===== config.mk =====
export PLATFORM = asap7
export DESIGN_NAME = serial_subtractor8
export DESIGN_NICKNAME = d
export VERILOG_FILES = /design/src/rtl/serial_sub_pkg.sv /design/src/rtl/full_subtractor.sv /design/src/rtl/serial_subtractor8.sv
export SDC_FILE = /design/constraint.sdc
export NUM_CORES = 1
export LEC_CHECK = 0
export BUFFER_PORTS_ARGS = -buffer_cell BUFx2_ASAP7_75t_R
export CAP_MARGIN = 20
export CORE_AREA = 1 1 9.1 10.9
export CORNER = BC
export DETAILED_ROUTE_END_ITERATION = 7
export DIE_AREA = 0 0 10.1 11.9
export GPL_ROUTABILITY_DRIVEN = 0
export SETUP_SLACK_MARGIN = 10.0
export SLEW_MARGIN = 5
export SYNTH_ARGS = -nofsm -noshare
export SYNTH_HDL_FRONTEND = slang
export SYNTH_HIERARCHICAL = 1
export SYNTH_MINIMUM_KEEP_SIZE = 0
export SYNTH_SLANG_ARGS = --single-unit

===== constraint.sdc =====
# times in ps, capacitances in fF
create_clock -name clk -period 210 [get_ports clk]
set_clock_uncertainty 5 [all_clocks]
set_input_delay 31.5 -clock clk [delete_from_list [all_inputs] [get_ports clk]]
set_output_delay 31.5 -clock clk [all_outputs]
set_load 3 [all_outputs]

===== src/rtl/serial_sub_pkg.sv =====
// serial_sub_pkg: shared FSM encoding, default width and counter sizing for serial_subtractor8.
package serial_sub_pkg;
   localparam logic [1:0] ST_IDLE  = 2'd0;
   localparam logic [1:0] ST_SHIFT = 2'd1;
   localparam logic [1:0] ST_DONE  = 2'd2;
   localparam int SUB_WIDTH = 8;
   function automatic int clog2(input int n);
      int r;
      r = 0;
      while ((1 << r) < n) r++;
      return r;
   endfunction
endpackage


===== src/rtl/full_subtractor.sv =====
// full_subtractor: combinational 1-bit cell computing x - y - bin.
module full_subtractor (
   input  logic x,
   input  logic y,
   input  logic bin,
   output logic diff,
   output logic bout
);
   assign diff = x ^ y ^ bin;
   assign bout = (~x & y) | (~(x ^ y) & bin);
endmodule


===== src/rtl/serial_subtractor8.sv =====
// serial_subtractor8: bit-serial a - b - c, LSB first, one bit per clock with start/done handshake.
// Define SERIAL_SUB_OVF_EN to add the signed-overflow output ovf.
module serial_subtractor8
   import serial_sub_pkg::*;
#(
   parameter int WIDTH = SUB_WIDTH
) (
   input  logic             clk,
   input  logic             rst,
   input  logic             start,
   input  logic [WIDTH-1:0] a,
   input  logic [WIDTH-1:0] b,
   input  logic             c,
   output logic             busy,
   output logic             done,
   output logic [WIDTH-1:0] d,
`ifdef SERIAL_SUB_OVF_EN
   output logic             ovf,
`endif
   output logic             bout
);
   localparam int CW = clog2(WIDTH);
   logic [1:0] state, state_n;
   logic [WIDTH-1:0] sa, sb, res;
   logic [CW-1:0] cnt;
   logic brw, diff, nbrw, last, load, shift, fin;
   full_subtractor u_fs (
      .x(sa[0]),
      .y(sb[0]),
      .bin(brw),
      .diff(diff),
      .bout(nbrw)
   );
   assign last = cnt == CW'(WIDTH - 1);
   always_ff @(posedge clk) begin
      if (rst) state <= ST_IDLE;
      else state <= state_n;
   end
   always_comb begin
      state_n = state == ST_IDLE  ? (start ? ST_SHIFT : ST_IDLE) :
                state == ST_SHIFT ? (last ? ST_DONE : ST_SHIFT) : ST_IDLE;
   end
   always_comb begin
      load  = state == ST_IDLE && start;
      shift = state == ST_SHIFT;
      fin   = state == ST_DONE;
   end
   // results are published on the edge leaving DONE, so d/bout never change mid-shift
   always_ff @(posedge clk) begin
      if (rst) begin
         busy <= 1'b0;
         done <= 1'b0;
         d    <= '0;
         bout <= 1'b0;
         sa   <= '0;
         sb   <= '0;
         res  <= '0;
         brw  <= 1'b0;
         cnt  <= '0;
      end else begin
         busy <= state_n != ST_IDLE;
         done <= fin;
         if (load) begin
            sa  <= a;
            sb  <= b;
            brw <= c;
            cnt <= '0;
         end
         if (shift) begin
            sa  <= sa >> 1;
            sb  <= sb >> 1;
            brw <= nbrw;
            res <= {diff, res[WIDTH-1:1]};
            cnt <= cnt + 1'b1;
         end
         if (fin) begin
            d    <= res;
            bout <= brw;
         end
      end
   end
`ifdef SERIAL_SUB_OVF_EN
   logic ovf_r;
   // borrow into the MSB xor borrow out of it, taken on the last shift
   always_ff @(posedge clk) begin
      if (rst) begin
         ovf_r <= 1'b0;
         ovf   <= 1'b0;
      end else begin
         if (shift && last) ovf_r <= brw ^ nbrw;
         if (fin) ovf <= ovf_r;
      end
   end
`endif
endmodule


==> results summary, run 1 <==
The run finished with clean final reports. Of the cells placed in the final design, the portion with a size suffix greater than 1 is 0.399. Of the total power, combinational logic draws 0.162. The switching part of the total came out at 0.268. The mean number of vias per cell came out at ~5.8. The number of distinct library cells after synthesis came out at 26. For this run, the number of Yosys warnings is 33. In this run the vertical extent of the chip is 11.9 um.

The share of synthesized area occupied by flip-flops and latches came out at 0.447. Of the total power, the clock network draws 0.253. Summing every instance area after synthesis gives around 27 um^2. The count of unresolved DRC violations after routing came out at 0. The number of hold violations in the final report is 0. The number of placed instances, taps included, is between 200 and 300. The largest voltage drop on the vdd net is 0.00358 V. The wire length of the first global-routing pass is 714 um. The post-synthesis to final-layout area growth came out at 15.9%. The aggregate global routing overflow came out at 0. Dividing the final minimum period by the clock period gives 0.760. The fraction of the core area covered by cells at the end of the flow is 0.396.

The clock net sink count is about 40. The clock transition at the register clock pins on the worst setup and hold paths after CTS is between 20 and 30 ps. The clock network latency to the later pin of the worst-skew pair came out at 39 ps. The width of the die is between 10 and 15 um. The placeable core area is roughly 78 um^2.

By area the synthesized netlist is led by DFFHQNx1_ASAP7_75t_R (45%), AOI221x1_ASAP7_75t_R (11%), NAND2x1_ASAP7_75t_R (8.2%), OA211x2_ASAP7_75t_R (7.8%), OA21x2_ASAP7_75t_R (6.1%). In this run the post-CTS setup repair buffer count came out at 0. The final route contains roughly 1,700 vias.

The detailed router's first-iteration violation count is 38. The register share of total power is 0.585. STA classifies the critical path startpoint as a flop. The setup TNS is 0 ps. The filler cells instantiated in the layout total around 420. The required arrival time at the worst endpoint is around 230 ps.

The M4 wire length came out at 34 um. The proportion of netlist area held by the largest area contributor came out at 0.447. The max-cap check violation count is 0.

The cell sitting at the root of the clock tree is a BUFx2_ASAP7_75t_R. The number of iterations in the first detailed-routing pass came out at 3. The number of H-tree branching levels is 2.

Summed over all layers, the routed wires come to 425 um. The timing-limited maximum frequency came out at between 6 and 7 GHz. The half-perimeter wire length of the detailed placement result is about 300 um.

The worst endpoint data arrival time is about 180 ps. The maximum number of pins on one net before global-route repair came out at 24. Measured against its own limit, the worst slew margin works out to 0.705.

The count of mapped cells out of synthesis is 191. The boundary pin count is 31. The via count of the first global-routing pass came out at ~1,600.

The count of cells resized by post-cts repair is 0. The synthesized area per cell is 0.140 um^2. OpenSTA, run right after detailed placement, puts the worst setup slack at just under 50 ps. The leading register cell type out of synthesis is DFFHQNx1_ASAP7_75t_R. Cell internal power was estimated by the tool at a little over 400 uW. At the pin with the least slew margin, the transition time is ~94 ps. The worst setup path is captured at a flop. The cell with the most instances after synthesis is DFFHQNx1_ASAP7_75t_R. The critical-path maximum fanout came out at 20. The power density normalized to cell area is between 15,000 and 20,000 nW/um^2.

The maximum buffer depth of the clock tree came out at 2. The number of cells in the finished layout apart from fillers is ~300. The detail route stage leaves a number of antenna-violating nets equal to 0. The setup violation total in the final timing report came out at 0. The commonest cells after synthesis are DFFHQNx1_ASAP7_75t_R (41), INVx1_ASAP7_75t_R (27), NAND2x1_ASAP7_75t_R (25), OA211x2_ASAP7_75t_R (18), OA21x2_ASAP7_75t_R (16). The count of buffers added on input and output ports is 30. The final hold slack is 4.75 ps. The global-route total usage across every layer is 0.0470. The total count of max-transition violations in the final report was 0. The net switching power of the design is roughly 150 uW.

The worst path needs 160 ps of the cycle, external delays included. The category of the most critical setup path is reg -> reg. Setup repair after global routing left no endpoint under its margin. The highest metal layer carrying signal wires in the routed design is M5.

The count of state elements after synthesis is 41. The cell type contributing the most total cell area after synthesis is DFFHQNx1_ASAP7_75t_R. The count of nets after finishing is around 240. The number of diodes added for antenna fixing is 0. The total die area is approximately 120 um^2. The setup slack of the critical path after layout came out at 50.3 ps.

The routed wire length per instance came out at around 1.4 um. The clock tree from TritonCTS is done. The share of async-settable or async-resettable flops after synthesis came out at 0. The synthesized net count came out at roughly 210. Buffers inserted during clock tree synthesis total 5. The count of hold buffers inserted by post-cts repair came out at 0. The M3 wire length came out at ~190 um. The leakage power figure is ~0.017 uW.

The row count is 36. The effective utilization at floorplan came out at 0.342. The detailed router put a total of 177 um of wire on M2.

The worst hold path belongs to the class in -> reg.
==> power by group through the flow <==
stage	registers (uW)	logic, uW	clock network, uW
after floorplan	334	78.1	0
after global placement	335	90.4	0
after detailed placement	335	90.6	0
after CTS	324	91.0	144
after global routing	325	95.1	152
final	324	89.9	140
==> state kept, by name, indices dropped and copies added, names as in the netlist <==
signal,count
done,1
cnt,3
sb,8
busy,1
brw,1
state,2
d,8
bout,1
res,8
sa,8
==> cell families after synthesis <==
logic type,synth area share
AOI/OAI and AO/OA,0.310
adders and majority gates,0.00763
buffers and inverters,0.101
DFF,0.447
and+or+nand+nor,0.135
==> critical path, cell delays in order (launching register included) <==
cell,delay [ps]
DFFHQNx1_ASAP7_75t_R,48
INVx4_ASAP7_75t_R,14
NAND2x1_ASAP7_75t_R,10
BUFx3_ASAP7_75t_R,27
OA21x2_ASAP7_75t_R,26
AOI221x1_ASAP7_75t_R,11
==> stage by stage <==
step	cell area, um^2	total power, uW
floorplan	26.8	412
global placement	30.4	426
detailed placement	30.4	426
CTS	31.0	559
global route	31.0	572
finish	31.0	554
==> routing by layer <==
metal,vias up,global-route usage
M1,713,-
M2,920,0.0982
M3,56,0.0905
M4,18,0.0231
M5,0,0.0189
M6,0,0
M7,-,0
==> area by class of cell <==
cell class / count / area [um^2] / share of cell area
clock buffers: 8 / 0.583 / 0.0188
inverters: 31 / 1.47 / 0.0475
multi-input cells: 106 / 12.1 / 0.390
flip-flops and latches: 41 / 12.0 / 0.386
well taps: 72 / 2.10 / 0.0677
repair buffers: 37 / 2.80 / 0.0903
==> worst paths after layout <==
check           start    end  slack (ps)  depth (start not counted)
min reg2reg     sb[2]  sb[2]          38                          1
min              a[3]  sa[3]           5                          3
max          state[0]  sb[4]          50                          5
max reg2reg  state[0]  sb[4]          50                          5
==> cells in the final DEF (no fill, tap or decap) <==
cell type             instances
NAND2x1_ASAP7_75t_R          25
AO22x1_ASAP7_75t_R            2
BUFx2_ASAP7_75t_R            38
BUFx3_ASAP7_75t_R             7
OR2x2_ASAP7_75t_R             1
OA211x2_ASAP7_75t_R          18
FAx1_ASAP7_75t_R              1
AO221x1_ASAP7_75t_R           1
OAI22x1_ASAP7_75t_R           1
INVx2_ASAP7_75t_R             1
OR4x1_ASAP7_75t_R             1
AOI21x1_ASAP7_75t_R           1
OA21x2_ASAP7_75t_R           16
NOR2x1_ASAP7_75t_R            1
AO21x1_ASAP7_75t_R            9
OAI21x1_ASAP7_75t_R           2
INVx3_ASAP7_75t_R             2
AOI221x1_ASAP7_75t_R         14
DFFHQNx1_ASAP7_75t_R         41
OR3x1_ASAP7_75t_R             5
INVx4_ASAP7_75t_R             1
AND3x1_ASAP7_75t_R            3
INVx1_ASAP7_75t_R            27
AND2x2_ASAP7_75t_R            5
Note: power is estimated with default switching activity, not from simulation.
==> run 2: changes to the inputs <==
Clock period 210 ps to 160 ps, I/O delays scaled along.
==> results summary, run 2 (synthesized netlist as in run 1, its figures left out) <==
The flow ran to the end, and the final reports show no timing, DRC or antenna violations. For this run, the detailed router's first-pass iteration total came to 2. The clock transition at the register clock pins on the worst setup and hold paths after CTS came out at ~26 ps. The number of antenna-violating nets in the routed design is 0.

The half-perimeter wire length of the detailed placement result is around 310 um. Setup slack on the critical path of the routed design comes to between 10 and 15 ps. The worst hold path stage count is 3. The setup violation total in the final timing report came out at 0. After floorplanning, the core was divided into 36 placement rows.

The library cells used most frequently in the layout, excluding fill and tap cells, are BUFx2_ASAP7_75t_R (55), DFFHQNx1_ASAP7_75t_R (40), INVx1_ASAP7_75t_R (27), NAND2x1_ASAP7_75t_R (24), OA211x2_ASAP7_75t_R (18). The number of vias in the routed layout is around 1,800. The mean number of vias per cell came out at 5.65.

During placement, the flow inserted port buffers numbering 30. The min-delay analysis places its worst path in the category in -> reg. Dividing total power by cell area gives a power density of roughly 23,000 nW/um^2. The maximum buffer depth of the clock tree came out at 2. Setup repair after global routing left no endpoint under its margin.

The filler cell count in the final layout is 415. The number of hold violations in the final report is 0. The net switching power of the design came out at around 200 uW. The combinational power share came out at 0.183. The endpoint class of the critical path is a flop. The post-synthesis to final-layout area growth is 24.5%. The via count of the first global-routing pass came out at about 1,800. The worst pin sits at a relative slew slack of 0.876.

The leakage power figure came out at approximately 0.019 uW. The core region is 78.2 um^2. TritonCTS built the clock tree. The clock share of power came out at 0.250.

By startpoint and endpoint, the worst setup path is classified as reg -> reg. The number of diodes added for antenna fixing is 0. The fraction of the cycle the final worst path needs is 0.913.

The largest incremental delay on the critical path is between 50 and 60 ps. The total die area is between 100 and 150 um^2. The clock buffer count from CTS came out at 5. The width of the die came out at about 10 um.

The library cell used most frequently in the layout, excluding fill and tap cells, is BUFx2_ASAP7_75t_R. After detailed routing, the average wire length per cell comes to roughly 1.5 um. Derived from the worst setup path, the maximum achievable clock frequency is 6.84 GHz. Max-cap violations in this run came to 0. Of the total power, the share spent switching nets is 0.272. The overall die height came out at roughly 12 um. The critical path's slowest cell is DFFHQNx2_ASAP7_75t_R.

The count of unresolved DRC violations after routing is 0. The slew at the pin closest to its max-slew limit came out at 39.7 ps. The share of total power dissipated in sequential elements is 0.567. For this block, the initial DRC count from the detailed router was slightly below 50.

The setup TNS came out at 0 ps. The global-route total usage across every layer came out at 0.0481. The critical path goes through INVx4, NAND2x2, BUFx6f, OA21x2, AOI221x1.

The shortest period the worst path allows came out at roughly 150 ps. The count of nets after finishing is approximately 270. The total overflow left after global routing is 0. Prior to clock tree synthesis, the placed netlist has a worst setup slack of 7.08 ps. The total count of max-transition violations in the final report came out at 0.

For the worst flop-to-flop path, the logic depth is 5. The maximum number of pins on one net before global-route repair is 24. The fraction of the core area covered by cells at the end of the flow came out at 0.426. Along the worst path, the maximum fanout reaches 10. The routed wire length came out at 465 um. Data arrives at the worst endpoint at 168 ps. Summing all multi-input logic gate instances after layout gives between 10 and 15 um^2. Clock tree synthesis found a total of 41 sinks. The first global-routing pass estimated about 730 um of wire. Summing all flip-flop and latch instances after layout gives approximately 12 um^2. The largest voltage drop on the vdd net is roughly 0.006 V. The boundary pin count is 31. The worst setup path is launched from a flop. The tree is rooted in a BUFx2_ASAP7_75t_R. The share of layout cells above drive strength 1 is 0.468.

STA puts the critical path data required time at 182 ps. The clock network latency to the later pin of the worst-skew pair is approximately 38 ps. In this run the number of H-tree levels came out at 2. The internal power component came out at roughly 550 uW.

The effective utilization at floorplan is 0.342.
[run 2: changes by cell type in the layout (fill, tap and decap cells not counted), sizes merged]
cell	delta
BUF	+24
OA21	+1
[run 2: repair_timing]
item	in CTS	in global routing
cloned	0	3
pin swaps	0	2
endpoints found under the hold margin	14	2
hold buffers	14	2
gates resized for setup	3	4
setup buffers	0	3
endpoints found under the setup margin	5	15
[run 2: final timing paths]
check / end / slack [ps] / from
min: cnt[1] / 6 / rst
min reg2reg: sb[1] / 38 / sb[1]
max: sb[4] / 14 / state[0]
max reg2reg: sb[4] / 14 / state[0]
[run 2: per-layer routing]
layer | global-route usage | share of wire | wire length, um | vias to the layer above
M6 | 0 | 0 | 0 | 0
M2 | 0.0994 | 0.41 | 189 | 966
M3 | 0.0949 | 0.48 | 225 | 59
M7 | 0 | 0 | 0 | -
M5 | 0.0171 | 0.037 | 17 | 0
M1 | - | - | - | 765
M4 | 0.0241 | 0.069 | 32 | 17
[run 2: worst max-delay path, delay by kind of cell, from the launching register on]
| family | cells | cell delay (ps) |
|---|---|---|
| DFF | 1 | 51 |
| buffers and inverters | 2 | 31 |
| AOI/OAI and AO/OA | 2 | 31 |
| and+or+nand+nor | 1 | 12 |
[run 2: cell type report]
class                   instances  area share
clock buffers                   8      0.0175
inverters                      31      0.0442
multi-input cells             107       0.368
flip-flops and latches         41       0.359
well taps                      72      0.0630
repair buffers                 61       0.148
[run 2: per-stage QoR]
stage	std cells	hold WS, ps	power, uW	cell area (um^2)
finish	320	6.16	750	33.3
global route	320	4.06	770	33.3
CTS	312	0.408	746	32.5
detailed placement	290	36.4	562	30.9
global placement	290	36.8	562	30.9
floorplan	191	27.2	541	26.8
[run 2: power by group through the flow]
stage	Combinational (uW)	Sequential, uW	Clock, uW
final	138	425	187
after global placement	122	440	0
after CTS	130	425	190
after global routing	145	426	200
after floorplan	103	439	0
after detailed placement	122	440	0
==> run 3: changes to the inputs <==
Settings changed: ABC_AREA set to 1, CORE_AREA 1 1 9.1 10.9 to 1 1 9.8 11.8, DIE_AREA 0 0 10.1 11.9 to 0 0 10.8 12.8.
==> results summary, run 3 <==
The sum of buffers and inverters on the critical path is 2. The post-place instance area is around 37 um^2. The width of the die is 10.8 um. Setup repair after global routing could not meet its margin everywhere. The slew at the pin closest to its max-slew limit came out at 62.4 ps.

The count of mapped cells out of synthesis came out at 224. In the routed layout, each cell is associated on average with a via count of between 5 and 6. The number of hold violations in the final report was 0. 31 I/O pins were placed. At the end of the flow the core is filled with cells to 0.431. TritonCTS built the clock tree.

The signal on the critical path passes through BUFx6f, OAI21x1, BUFx6f, AO21x2, NOR2x2. The tightest slew margin relative to the limit is 0.805. The final hold slack came out at 2.88 ps. After the first detailed-routing iteration, the DRC count stood at 40. The number of diodes added for antenna fixing is 0. The cell sitting at the root of the clock tree is a BUFx2_ASAP7_75t_R. The switching part of the total came out at 0.296. The combinational power share came out at 0.229. The leakage power figure is ~0.024 uW.

The routed wire length per instance is between 1 and 1.5 um. The cell with the most instances after synthesis is DFFHQNx1_ASAP7_75t_R. The shortest period the worst path allows came out at about 150 ps. The clock transition at the register clock pins on the worst setup and hold paths after CTS is 29 ps. For this run the aggregate overflow at the end of global routing stands at 0.

The post-synthesis to final-layout area growth came out at 25.3%. The run finished with clean final reports. The via count of the first global-routing pass is between 1,500 and 2,000. The type of the tightest min-delay check is in -> reg. The fraction of the cycle the final worst path needs came out at 0.964. Counting along the longest clock path gives a buffer depth of 2. The count of unresolved DRC violations after routing came out at 0. For this design, the sink count on the clock tree is around 40. The half-perimeter wire length of the detailed placement result came out at ~370 um. Counting stages on the worst path, the most repeated cell is BUFx6f_ASAP7_75t_R. The endpoint class of the critical path is a flop. The leading register cell type out of synthesis is DFFHQNx1_ASAP7_75t_R.

The first global-routing pass estimated 844 um of wire. Synthesis instantiated 25 different standard cells from the library. Of the post-synthesis cell area, the dominant cell type holds 0.377. The synthesized net count came out at between 200 and 250. The total number of yosys warnings came out at 33. The average instance in the mapped netlist occupies ~0.14 um^2. VDD sags by at most slightly above 0.006 V. Sorting the synthesized cells by area gives the leading types as DFFHQNx1_ASAP7_75t_R (38%), AOI21x1_ASAP7_75t_R (9.2%), NOR2x1_ASAP7_75t_R (7.2%), NOR2x2_ASAP7_75t_R (6.9%), NOR3x2_ASAP7_75t_R (6.4%). The required arrival time at the worst endpoint came out at between 150 and 200 ps. The kind of cell with the highest combined delay along the critical path is flip-flops. Entering global routing, the biggest net connects 15 pins. The number of iterations in the first detailed-routing pass came out at 3. The synthesized design contains 41 register bits. The share of layout cells above drive strength 1 came out at 0.448.

The cell type contributing the most total cell area after synthesis is DFFHQNx1_ASAP7_75t_R. In the layout the commonest cells are DFFHQNx1_ASAP7_75t_R (39), BUFx2_ASAP7_75t_R (39), INVx1_ASAP7_75t_R (30), NOR2x1_ASAP7_75t_R (25), AOI21x1_ASAP7_75t_R (25). STA classifies the critical path startpoint as a flop. Across every metal layer, demand over resource in global routing totals 0.0490. From bottom edge to top edge, the die measures about 13 um. The share of synthesized area occupied by flip-flops and latches is 0.377. In this run the remaining antenna-violating nets after routing total 0. The setup violation total in the final timing report came out at 0. The clock share of power came out at 0.309.

The critical path in this run is classified as reg -> reg. The H-tree was split into 2 levels. The share of async-settable or async-resettable flops after synthesis came out at 0. The number of vias in the routed layout is between 1,500 and 2,000. The worst endpoint data arrival time came out at ~180 ps. The net switching power of the design came out at around 270 uW. The clock network latency to the later pin of the worst-skew pair is 41 ps.

In this run the worst path has a maximum fanout of 7. Buffers placed on the I/O ports in this run total 30. TritonCTS created 5 clock buffers. Summed over all layers, the routed wires come to just over 500 um. The tool flagged a number of max-cap violations equal to 0. Static timing analysis puts the maximum clock frequency at approximately 6.5 GHz.

The total count of max-transition violations in the final report was 0. The placeable core area came out at 92.1 um^2. For this run, the post-layout net count is between 300 and 400.

For this design, the slowest cell found on the critical path is DFFHQNx2_ASAP7_75t_R. The total die area is around 140 um^2. The largest incremental delay on the critical path is roughly 51 ps. Sorting the synthesized cells by how often they occur yields DFFHQNx1_ASAP7_75t_R (41), INVx1_ASAP7_75t_R (30), NOR2x1_ASAP7_75t_R (26), AOI21x1_ASAP7_75t_R (25), NOR2x2_ASAP7_75t_R (15). The initialized floorplan defines 39 standard-cell rows. The area of the mapped netlist is 31.7 um^2.

The effective utilization at floorplan is 0.344. The register share of total power came out at 0.462. The internal power component came out at about 650 uW. With fillers left out, the area of the finished cells amounts to a little under 40 um^2. Power spread over the standard cell area amounts to 23,100 nW/um^2.
-- run 3: cell count changes after synthesis, sizes merged, moves of 8 or more --
cell / before / now
OA211: 18 / 0
NOR2: 1 / 41
AOI221: 14 / 0
NOR3: 0 / 8
NAND2: 25 / 16
AOI21: 1 / 25
-- run 3: cells by family after synthesis --
kind of cell / after synthesis / synth area share
DFF: 41 / 0.377
adders and majority gates: 1 / 0.00644
AOI/OAI and AO/OA: 68 / 0.242
buffers and inverters: 45 / 0.104
and+or+nand+nor: 69 / 0.270
-- run 3: layout make-up --
type / instances / area (um^2)
Fill cell: 491 / 52.4
Multi-Input combinational cell: 139 / 16.8
Sequential cell: 41 / 12.0
Timing Repair Buffer: 64 / 5.95
Tap cell: 78 / 2.27
Inverter: 34 / 1.72
Clock buffer: 7 / 0.919
Clock inverter: 1 / 0.0729
-- run 3: power groups by stage --
stage / Combinational [uW] / Sequential [uW] / Clock [uW]
6_report: 210 / 424 / 283
5_1_grt: 220 / 425 / 300
4_1_cts: 210 / 424 / 289
3_5_place_dp: 188 / 438 / 0
3_3_place_gp: 188 / 438 / 0
2_1_floorplan: 169 / 436 / 0
-- run 3: per-layer routing --
layer  part of all wire  wire (um)  GRT usage
M4                0.055         28     0.0178
M6                    0          0          0
M3                 0.50        253     0.0946
M2                 0.40        205      0.107
M5                0.041         21     0.0213
M7                    0          0          0
-- run 3: worst reg2reg max path: cells and delay by family (launching register included) --
kind / cells / stage delay [ps]
simple gates: 1 / 7
flops: 1 / 51
buf+inv: 2 / 42
compound gates: 2 / 43
-- run 3: final timing paths --
check | start | endpoint | slack [ps] | depth (start not counted)
setup / recovery | state[1] | sb[6] | 6 | 5
hold / removal | b[7] | sb[7] | 3 | 4
setup reg to reg | state[1] | sb[6] | 6 | 5
hold reg to reg | res[0] | res[0] | 34 | 1
-- run 3: through the flow --
| stage | cells | total power, uW | setup TNS, ps | setup slack [ps] |
|---|---|---|---|---|
| floorplan | 224 | 605 | -147 | -10.5 |
| global placement | 337 | 626 | -103 | -9.65 |
| detailed placement | 337 | 626 | -106 | -11.1 |
| CTS | 362 | 923 | 0 | 6.18 |
| global route | 364 | 945 | 0 | 1.02 |
| finish | 364 | 917 | 0 | 5.75 |
-- run 3: repair_timing --
item,4_1_cts,5_1_grt
resized for setup,18,2
endpoints found under the setup margin,29,34
pin swaps,8,10
hold buffers,2,1
setup buffers,12,0
cloned,3,1
hold endpoints to repair,2,1
